File: src/rtl/mc_ctrl.sv
// Multicycle MIPS control unit: Moore FSM sequencing fetch/decode/execute/mem/writeback for M_datapath.
// Optional macro MC_CTRL_JAL_JR_EN adds the JAL and JR states; without it jal/jr decode as illegal.
module mc_ctrl (
  input  logic        clk,
  input  logic        reset,
  input  logic [31:0] Inst,
  input  logic        MIO_ready,
  input  logic        zero,
  output logic        PCWrite,
  output logic        PCWriteCond,
  output logic        IorD,
  output logic        IRWrite,
  output logic        RegWrite,
  output logic        ALUSrcA,
  output logic        Branch,
  output logic [1:0]  MemtoReg,
  output logic [1:0]  PCSource,
  output logic [1:0]  ALUSrcB,
  output logic [1:0]  RegDst,
  output logic [2:0]  ALU_operation,
  output logic        MemRead,
  output logic        MemWrite,
  output logic        CPU_MIO,
  output logic [3:0]  state
);

  typedef enum logic [3:0] {
    S_IF  = 4'd0,
    S_ID  = 4'd1,
    S_MA  = 4'd2,
    S_MRD = 4'd3,
    S_LWB = 4'd4,
    S_MWR = 4'd5,
    S_REX = 4'd6,
    S_RWB = 4'd7,
    S_BEX = 4'd8,
    S_J   = 4'd9,
    S_IEX = 4'd10,
    S_IWB = 4'd11,
`ifdef MC_CTRL_JAL_JR_EN
    S_JAL = 4'd12,
    S_JR  = 4'd13,
`endif
    S_LUI = 4'd14,
    S_ILL = 4'd15
  } st_t;

  localparam logic [5:0] OP_R    = 6'b000000;
  localparam logic [5:0] OP_J    = 6'b000010;
  localparam logic [5:0] OP_JAL  = 6'b000011;
  localparam logic [5:0] OP_BEQ  = 6'b000100;
  localparam logic [5:0] OP_BNE  = 6'b000101;
  localparam logic [5:0] OP_ADDI = 6'b001000;
  localparam logic [5:0] OP_SLTI = 6'b001010;
  localparam logic [5:0] OP_ANDI = 6'b001100;
  localparam logic [5:0] OP_ORI  = 6'b001101;
  localparam logic [5:0] OP_LUI  = 6'b001111;
  localparam logic [5:0] OP_LW   = 6'b100011;
  localparam logic [5:0] OP_SW   = 6'b101011;
  localparam logic [5:0] F_JR    = 6'b001000;

  localparam logic [2:0] ALU_AND = 3'b000;
  localparam logic [2:0] ALU_OR  = 3'b001;
  localparam logic [2:0] ALU_ADD = 3'b010;
  localparam logic [2:0] ALU_XOR = 3'b011;
  localparam logic [2:0] ALU_NOR = 3'b100;
  localparam logic [2:0] ALU_SRL = 3'b101;
  localparam logic [2:0] ALU_SUB = 3'b110;
  localparam logic [2:0] ALU_SLT = 3'b111;

  st_t        st, st_nxt;
  logic [5:0] opcode, funct;
  logic [2:0] r_alu, i_alu;
  logic       r_ok;
  logic       unused_bits;

  assign opcode      = Inst[31:26];
  assign funct       = Inst[5:0];
  assign unused_bits = ^{Inst[25:6], zero};

  always_comb begin
    r_alu = ALU_ADD;
    r_ok  = 1'b1;
    case (funct)
      6'b100000: r_alu = ALU_ADD;
      6'b100010: r_alu = ALU_SUB;
      6'b100100: r_alu = ALU_AND;
      6'b100101: r_alu = ALU_OR;
      6'b100110: r_alu = ALU_XOR;
      6'b100111: r_alu = ALU_NOR;
      6'b101010: r_alu = ALU_SLT;
      6'b000010: r_alu = ALU_SRL;
      default:   r_ok  = 1'b0;
    endcase
  end

  always_comb begin
    i_alu = ALU_ADD;
    case (opcode)
      OP_ANDI: i_alu = ALU_AND;
      OP_ORI:  i_alu = ALU_OR;
      OP_SLTI: i_alu = ALU_SLT;
      default: i_alu = ALU_ADD;
    endcase
  end

  always_ff @(posedge clk or posedge reset) begin
    if (reset) st <= S_IF;
    else       st <= st_nxt;
  end

  always_comb begin
    st_nxt = S_IF;
    case (st)
      S_IF:  st_nxt = MIO_ready ? S_ID : S_IF;
      S_ID: begin
        case (opcode)
          OP_LW, OP_SW: st_nxt = S_MA;
          OP_R: begin
`ifdef MC_CTRL_JAL_JR_EN
            if (funct == F_JR) st_nxt = S_JR;
            else
`endif
            st_nxt = r_ok ? S_REX : S_ILL;
          end
          OP_BEQ, OP_BNE:                    st_nxt = S_BEX;
          OP_ADDI, OP_ANDI, OP_ORI, OP_SLTI: st_nxt = S_IEX;
          OP_LUI:                            st_nxt = S_LUI;
          OP_J:                              st_nxt = S_J;
`ifdef MC_CTRL_JAL_JR_EN
          OP_JAL:                            st_nxt = S_JAL;
`endif
          default:                           st_nxt = S_ILL;
        endcase
      end
      S_MA:  st_nxt = (opcode == OP_SW) ? S_MWR : S_MRD;
      S_MRD: st_nxt = MIO_ready ? S_LWB : S_MRD;
      S_MWR: st_nxt = MIO_ready ? S_IF : S_MWR;
      S_REX: st_nxt = S_RWB;
      S_IEX: st_nxt = S_IWB;
      default: st_nxt = S_IF;
    endcase
  end

  always_comb begin
    PCWrite = 1'b0; PCWriteCond = 1'b0; IorD = 1'b0; IRWrite = 1'b0;
    RegWrite = 1'b0; ALUSrcA = 1'b0; Branch = 1'b0; MemtoReg = 2'b00;
    PCSource = 2'b00; ALUSrcB = 2'b00; RegDst = 2'b00; ALU_operation = ALU_AND;
    MemRead = 1'b0; MemWrite = 1'b0;
    case (st)
      S_IF: begin
        MemRead = 1'b1; ALUSrcB = 2'b01; ALU_operation = ALU_ADD;
        IRWrite = MIO_ready; PCWrite = MIO_ready;
      end
      S_ID:  begin ALUSrcB = 2'b11; ALU_operation = ALU_ADD; end
      S_MA:  begin ALUSrcA = 1'b1; ALUSrcB = 2'b10; ALU_operation = ALU_ADD; end
      S_MRD: begin MemRead = 1'b1; IorD = 1'b1; end
      S_LWB: begin RegWrite = 1'b1; MemtoReg = 2'b01; end
      S_MWR: begin MemWrite = 1'b1; IorD = 1'b1; end
      S_REX: begin ALUSrcA = 1'b1; ALU_operation = r_alu; end
      S_RWB: begin RegWrite = 1'b1; RegDst = 2'b01; ALU_operation = r_alu; end
      S_BEX: begin
        ALUSrcA = 1'b1; ALU_operation = ALU_SUB; PCWriteCond = 1'b1;
        PCSource = 2'b01; Branch = (opcode == OP_BEQ);
      end
      S_J:   begin PCWrite = 1'b1; PCSource = 2'b10; end
      S_IEX: begin ALUSrcA = 1'b1; ALUSrcB = 2'b10; ALU_operation = i_alu; end
      S_IWB: RegWrite = 1'b1;
`ifdef MC_CTRL_JAL_JR_EN
      S_JAL: begin
        RegWrite = 1'b1; RegDst = 2'b10; MemtoReg = 2'b11;
        PCWrite = 1'b1; PCSource = 2'b10;
      end
      S_JR:  begin PCWrite = 1'b1; PCSource = 2'b11; end
`endif
      S_LUI: begin RegWrite = 1'b1; MemtoReg = 2'b10; end
      default: ;
    endcase
    // state is already IF during reset, but IF strobes follow MIO_ready and must be masked
    if (reset) begin
      PCWrite = 1'b0; IRWrite = 1'b0; RegWrite = 1'b0;
      MemWrite = 1'b0; PCWriteCond = 1'b0;
    end
  end

  assign CPU_MIO = MemRead | MemWrite;
  assign state   = st;

endmodule

File: config.mk
export PLATFORM = asap7
export DESIGN_NAME = mc_ctrl
export DESIGN_NICKNAME = d
export VERILOG_FILES = /design/src/rtl/mc_ctrl.sv
export SDC_FILE = /design/constraint.sdc
export NUM_CORES = 1
export LEC_CHECK = 0
export BUFFER_PORTS_ARGS = -buffer_cell BUFx2_ASAP7_75t_R
export CAP_MARGIN = 0
export CORE_ASPECT_RATIO = 0.75
export CORE_MARGIN = 2
export CORE_UTILIZATION = 49
export CORNER = TC
export DETAILED_ROUTE_END_ITERATION = 7
export PLACE_DENSITY = 0.88
export SYNTH_ARGS = -nofsm -noshare
export SYNTH_HDL_FRONTEND = slang
export SYNTH_SLANG_ARGS = --single-unit
File: constraint.sdc
# times in ps, capacitances in fF
create_clock -name clk -period 420 [get_ports clk]
set_input_delay 21 -clock clk [delete_from_list [all_inputs] [get_ports clk]]
set_output_delay 21 -clock clk [all_outputs]
set_load 5 [all_outputs]
==> impl_metrics.json, run 1 <==
{
  "max-cap-violations": 0,
  "syn-instance-count": 134,
  "power.total_uw": 242.0,
  "diodes": 0,
  "instances_no_fill": 202,
  "synth_top_area_share_pct": 11.11,
  "wl_per_cell_um": 1.743,
  "cts_sinks": 4,
  "grt_pass1_vias": 1204,
  "die_x_um": 10.09,
  "rows": 16,
  "cts_tree": "done",
  "start_util_pct": 52.70,
  "critPathLaunchType": "flip-flop",
  "status": "completed",
  "syn_avg_cell_area_um2": 0.1018,
  "synth_area_leaders": "DFFASRHQNx1 (11%), AND2x2 (10%), AND3x1 (8.3%)",
  "cts_resized": 0,
  "cp.arrival_ps": 316,
  "fmax_ghz": 2.971,
  "fin_crit_sh_pct": 80.15,
  "synth_most_common_cell": "AND2x2",
  "io_buffers": 38,
  "dp_cells": 199,
  "worst-path-max-fanout": 15,
  "dr.pass1.iters": 3,
  "leakagePower_nw": 13.99,
  "cts.root.buffer_cell": "BUFx2",
  "wl_um": 352,
  "drtIter0Drc": 51,
  "drc_errors": 0,
  "drive_gt1_share_pct": 51.76,
  "rsz0062_at_grt": "false",
  "r2r_slack_ps": 153,
  "cts_made_buffers": 3,
  "crit_path_end_kind": "output port",
  "yosys.area.top_type": "DFFASRHQNx1",
  "hold_viol_final": 0,
  "area_growth_pct": 23.72,
  "setup_viol": 0,
  "drv_slew": 0,
  "cts_hold_buf": 0,
  "synthDistinctLibCells": 35,
  "clk_pin_slew_ps": 9,
  "coreArea_um2": 25.89,
  "postLayoutCoreUtil_pct": 65.20,
  "via_count": 1350,
  "track_usage_pct": 4.742,
  "largest_reg_flops": 4,
  "crit_required_ps": 399,
  "timing.slew.headroom_pct": 60.83,
  "htree_num_levels": 1,
  "gp_congestion": 0.5059,
  "die-area_um2": 86.50,
  "criticalPathCategory": "flip-flop to output port",
  "clk_latency_ps": 34,
  "post_cts.repair.setup_buffers": 0,
  "min_path_type": "input pin to async pin",
  "ys.warnings.count": 1,
  "via_per_inst": 6.683,
  "synth_ff_type": "DFFASRHQNx1",
  "clk_path_buf_depth": 2,
  "yosys-top-cells-count": "AND2x2 (16), AND3x1 (13), AO21x1 (12)",
  "die_h_um": 8.570,
  "final.setup.tns_ps": 0,
  "grt_overflow_total": 0,
  "p_per_area_nw_per_um2": 14340,
  "grt_pass1_wl_um": 568,
  "io_pins": 61,
  "grt_max_degree": 18,
  "synthesis.area_um2": 13.65,
  "vdd_drop_max_mv": 2.693,
  "nets": 208,
  "finalClockSkew_ps": 1.293,
  "period_needed_ps": 336.6,
  "ant_nets": 0,
  "placed_area_um2": 16.66,
  "design_area_um2": 16.88,
  "async_flop_share_pct": 100.0,
  "worst_pin_slew_ps": 125.3,
  "seq_area_frac_synth_pct": 11.11,
  "dpl.hpwl_um": 298.9,
  "synth_seq_cells": 4
}
placed cells by master (no fill, tap or decap), types with 3 or more instances in the layout:
cell	instances
BUFx2	41
AND2x2	16
AND3x1	13
AO21x1	12
INVx1	11
OR2x2	6
OR3x1	6
NAND2x1	5
NOR2x1	5
OA21x2	5
INVx2	4
AO22x1	4
OR4x1	4
OA211x2	4
DFFASRHQNx1	4
TIEHIx1	4
AO32x1	3
critical path: stages (launching register included):
cell and delay, ps:
DFFASRHQNx1 103, INVx2 36, AND2x2 36, OR3x1 29, AO32x1 29, AND2x2 20, BUFx2 27
power by group:
part | internal [mW] | switching (mW) | leakage [nW]
Clock | 0.00716 | 0.00402 | 0.205
Sequential | 0.0186 | 0.0164 | 0.670
Combinational | 0.0908 | 0.105 | 13.1
layout make-up:
type	count	area, um^2
tap	32	0.9331
inverter	17	0.8894
sequential	4	1.516
timing repair buffer	39	2.858
tie	5	0.2187
multi-input combinational	102	10.25
fill	169	9.010
clock buffer	3	0.2187
stage by stage:
step	worst slack, ps	hold slack, ps
after detailed placement	123.1	36.63
after global placement	125.1	36.56
after floorplan	167.4	14.68
after global routing	75.10	1.702
final	83.38	0.5862
after CTS	85.61	1.186
routing by layer:
layer,global-route usage (%),wire length (um),up-vias
M6,0,0,0
M7,0,0,-
M5,0.8000,8,0
M4,1.994,41,16
M2,11.80,150,706
M1,-,-,544
M3,8.482,152,84
cells by family (layout without fill, tap and decap cells):
| group | count (synthesis) | in the layout | synth area share (%) |
|---|---|---|---|
| simple gates | 64 | 64 | 42.95 |
| compound gates | 37 | 37 | 30.98 |
| buf+inv | 26 | 59 | 13.14 |
| other cells | 2 | 5 | 0.6410 |
| xor+xnor | 1 | 1 | 1.175 |
| flops | 4 | 4 | 11.11 |
final timing paths:
path                       startpoint  endpoint  cells past startpoint
max reg2reg                  state[2]  state[0]                      5
max in group asynchronous       reset  state[0]                      2
min in group clk             Inst[30]  state[2]                      3
min                             reset  state[1]                      2
min reg2reg                  state[3]  state[2]                      1
max                          state[0]  RegWrite                      6
No activity file was read; power rests on OpenSTA's default activity.
==> run 2: changes to the inputs <==
- CORE_UTILIZATION: 49 -> 46
- PLACE_DENSITY: 0.88 -> 0.84
- clock period: 420 -> 350 ps (I/O delays scaled with it)
==> impl_metrics.json, run 2 (synthesis gave the netlist of run 1 again) <==
{
  "p_per_area_nw_per_um2": 17230,
  "cp_top_family": "flip-flops",
  "leakagePower_nw": 14.28,
  "ant_nets": 0,
  "cts_resized": 0,
  "io_pins": 61,
  "final_cell_mix": "BUFx2 (42), AND2x2 (16), AND3x1 (13)",
  "cts_hold_buf": 1,
  "hold_slack_ps": 14.50,
  "fin_crit_sh_pct": 89.88,
  "grt_max_degree": 15,
  "instances_no_fill": 205,
  "design_area_um2": 17.13,
  "period_needed_ps": 314.6,
  "wl_per_cell_um": 1.766,
  "crit_path_top_delay_cell": "DFFASRHQNx1",
  "vdd_drop_max_mv": 3.176,
  "min_path_type": "input pin to async pin",
  "cts.root.buffer_cell": "BUFx2",
  "worst_pin_slew_ps": 108.2,
  "mostFrequentLayoutCell": "BUFx2",
  "drc_errors": 0,
  "grt_pass1_wl_um": 575,
  "criticalPathCategory": "flip-flop to output port",
  "wl_um": 362,
  "largest_reg_flops": 4,
  "gp_congestion": 0.5088,
  "diodes": 0,
  "final.setup.tns_ps": 0,
  "max-cap-violations": 0,
  "rows": 16,
  "drive_gt1_share_pct": 52.60,
  "grt_pass1_vias": 1198,
  "dpl.hpwl_um": 302.8,
  "timing.slew.headroom_pct": 66.20,
  "die_x_um": 10.29,
  "dp_cells": 201,
  "critPathLaunchType": "flip-flop",
  "status": "completed",
  "via_per_inst": 6.532,
  "grt_overflow_total": 0,
  "dr.pass1.iters": 2,
  "die_h_um": 8.717,
  "track_usage_pct": 4.674,
  "drtIter0Drc": 20,
  "coreArea_um2": 26.83,
  "finalClockSkew_ps": 1.126,
  "max_stage_delay_ps": 97,
  "via_count": 1339,
  "start_util_pct": 50.87,
  "clk_latency_ps": 34,
  "cts_made_buffers": 3,
  "post_cts.repair.setup_buffers": 0,
  "nFillCells": 175,
  "drv_slew": 0,
  "area_growth_pct": 25.53,
  "cts_tree": "done",
  "cts_sinks": 4,
  "worst-path-max-fanout": 14,
  "htree_num_levels": 1,
  "crit_path_end_kind": "output port",
  "placed_area_um2": 16.84,
  "setup_viol": 0,
  "hold_viol_final": 0,
  "io_buffers": 38,
  "cp.arrival_ps": 297,
  "clk_path_buf_depth": 2,
  "rsz0062_at_grt": "false",
  "clk_pin_slew_ps": 9,
  "die-area_um2": 89.69,
  "nets": 211,
  "timing.critical_path.buf_inv": 2,
  "fmax_ghz": 3.179,
  "crit_required_ps": 333,
  "crit_top_cell": "AND2x2",
  "power.total_uw": 295.1,
  "cp_cell_sequence": "INVx2 > AND2x2 > OR3x1 > AO32x1 > AND2x2 > BUFx2"
}
run 2: changes by cell type in the layout (fill, tap and decap cells not counted):
| cell | change |
|---|---|
| BUFx3 | +2 |
| BUFx2 | +1 |
run 2: worst min-delay path, stage by stage:
cell,delay [ps]
BUFx2,15
BUFx2,17
INVx1,27
run 2: metal layers:
metal | global-route usage (%) | routed length, um | vias up | share of wire [%]
M3 | 8.422 | 159 | 87 | 44
M5 | 1.338 | 11 | 0 | 3.0
M6 | 0 | 0 | 0 | 0
M4 | 2.009 | 38 | 17 | 10
M7 | 0 | 0 | - | 0
M2 | 10.94 | 152 | 685 | 42
M1 | - | - | 550 | -
run 2: metrics by stage:
stage | setup slack (ps) | util (%)
final | 35.43 | 63.86
after floorplan | 100.9 | -
after CTS | 36.38 | 63.86
after global routing | 25.36 | 63.86
after detailed placement | 74.49 | 62.77
after global placement | 76.11 | 62.77
run 2: path summary, 6_finish.rpt:
path / start / endpoint / slack, ps / cells past startpoint
worst min register to register: state[1] / state[1] / 94 / 2
min in group clk: Inst[30] / state[2] / 33 / 3
worst max-delay path: state[3] / RegWrite / 35 / 6
max in group asynchronous: reset / state[0] / 320 / 3
worst min-delay path: reset / state[1] / 15 / 3
worst max register to register: state[2] / state[0] / 97 / 5
run 2: final cells by class:
cell class	instances	area [um^2]	share of cell area [%]
Timing Repair Buffer	42	3.106	18.13
Sequential cell	4	1.516	8.851
Clock buffer	3	0.2187	1.277
Inverter	17	0.8894	5.191
Tie cell	5	0.2187	1.277
Tap cell	32	0.9331	5.447
Multi-Input combinational cell	102	10.25	59.83
run 2: power breakdown:
group / total, mW / switching, mW / leakage [nW] / internal, mW
Combinational: 0.244 / 0.131 / 13.4 / 0.113
Clock: 0.0137 / 0.00507 / 0.205 / 0.00860
Sequential: 0.0378 / 0.0156 / 0.670 / 0.0222
Total: 0.295 / 0.152 / 14.3 / 0.144
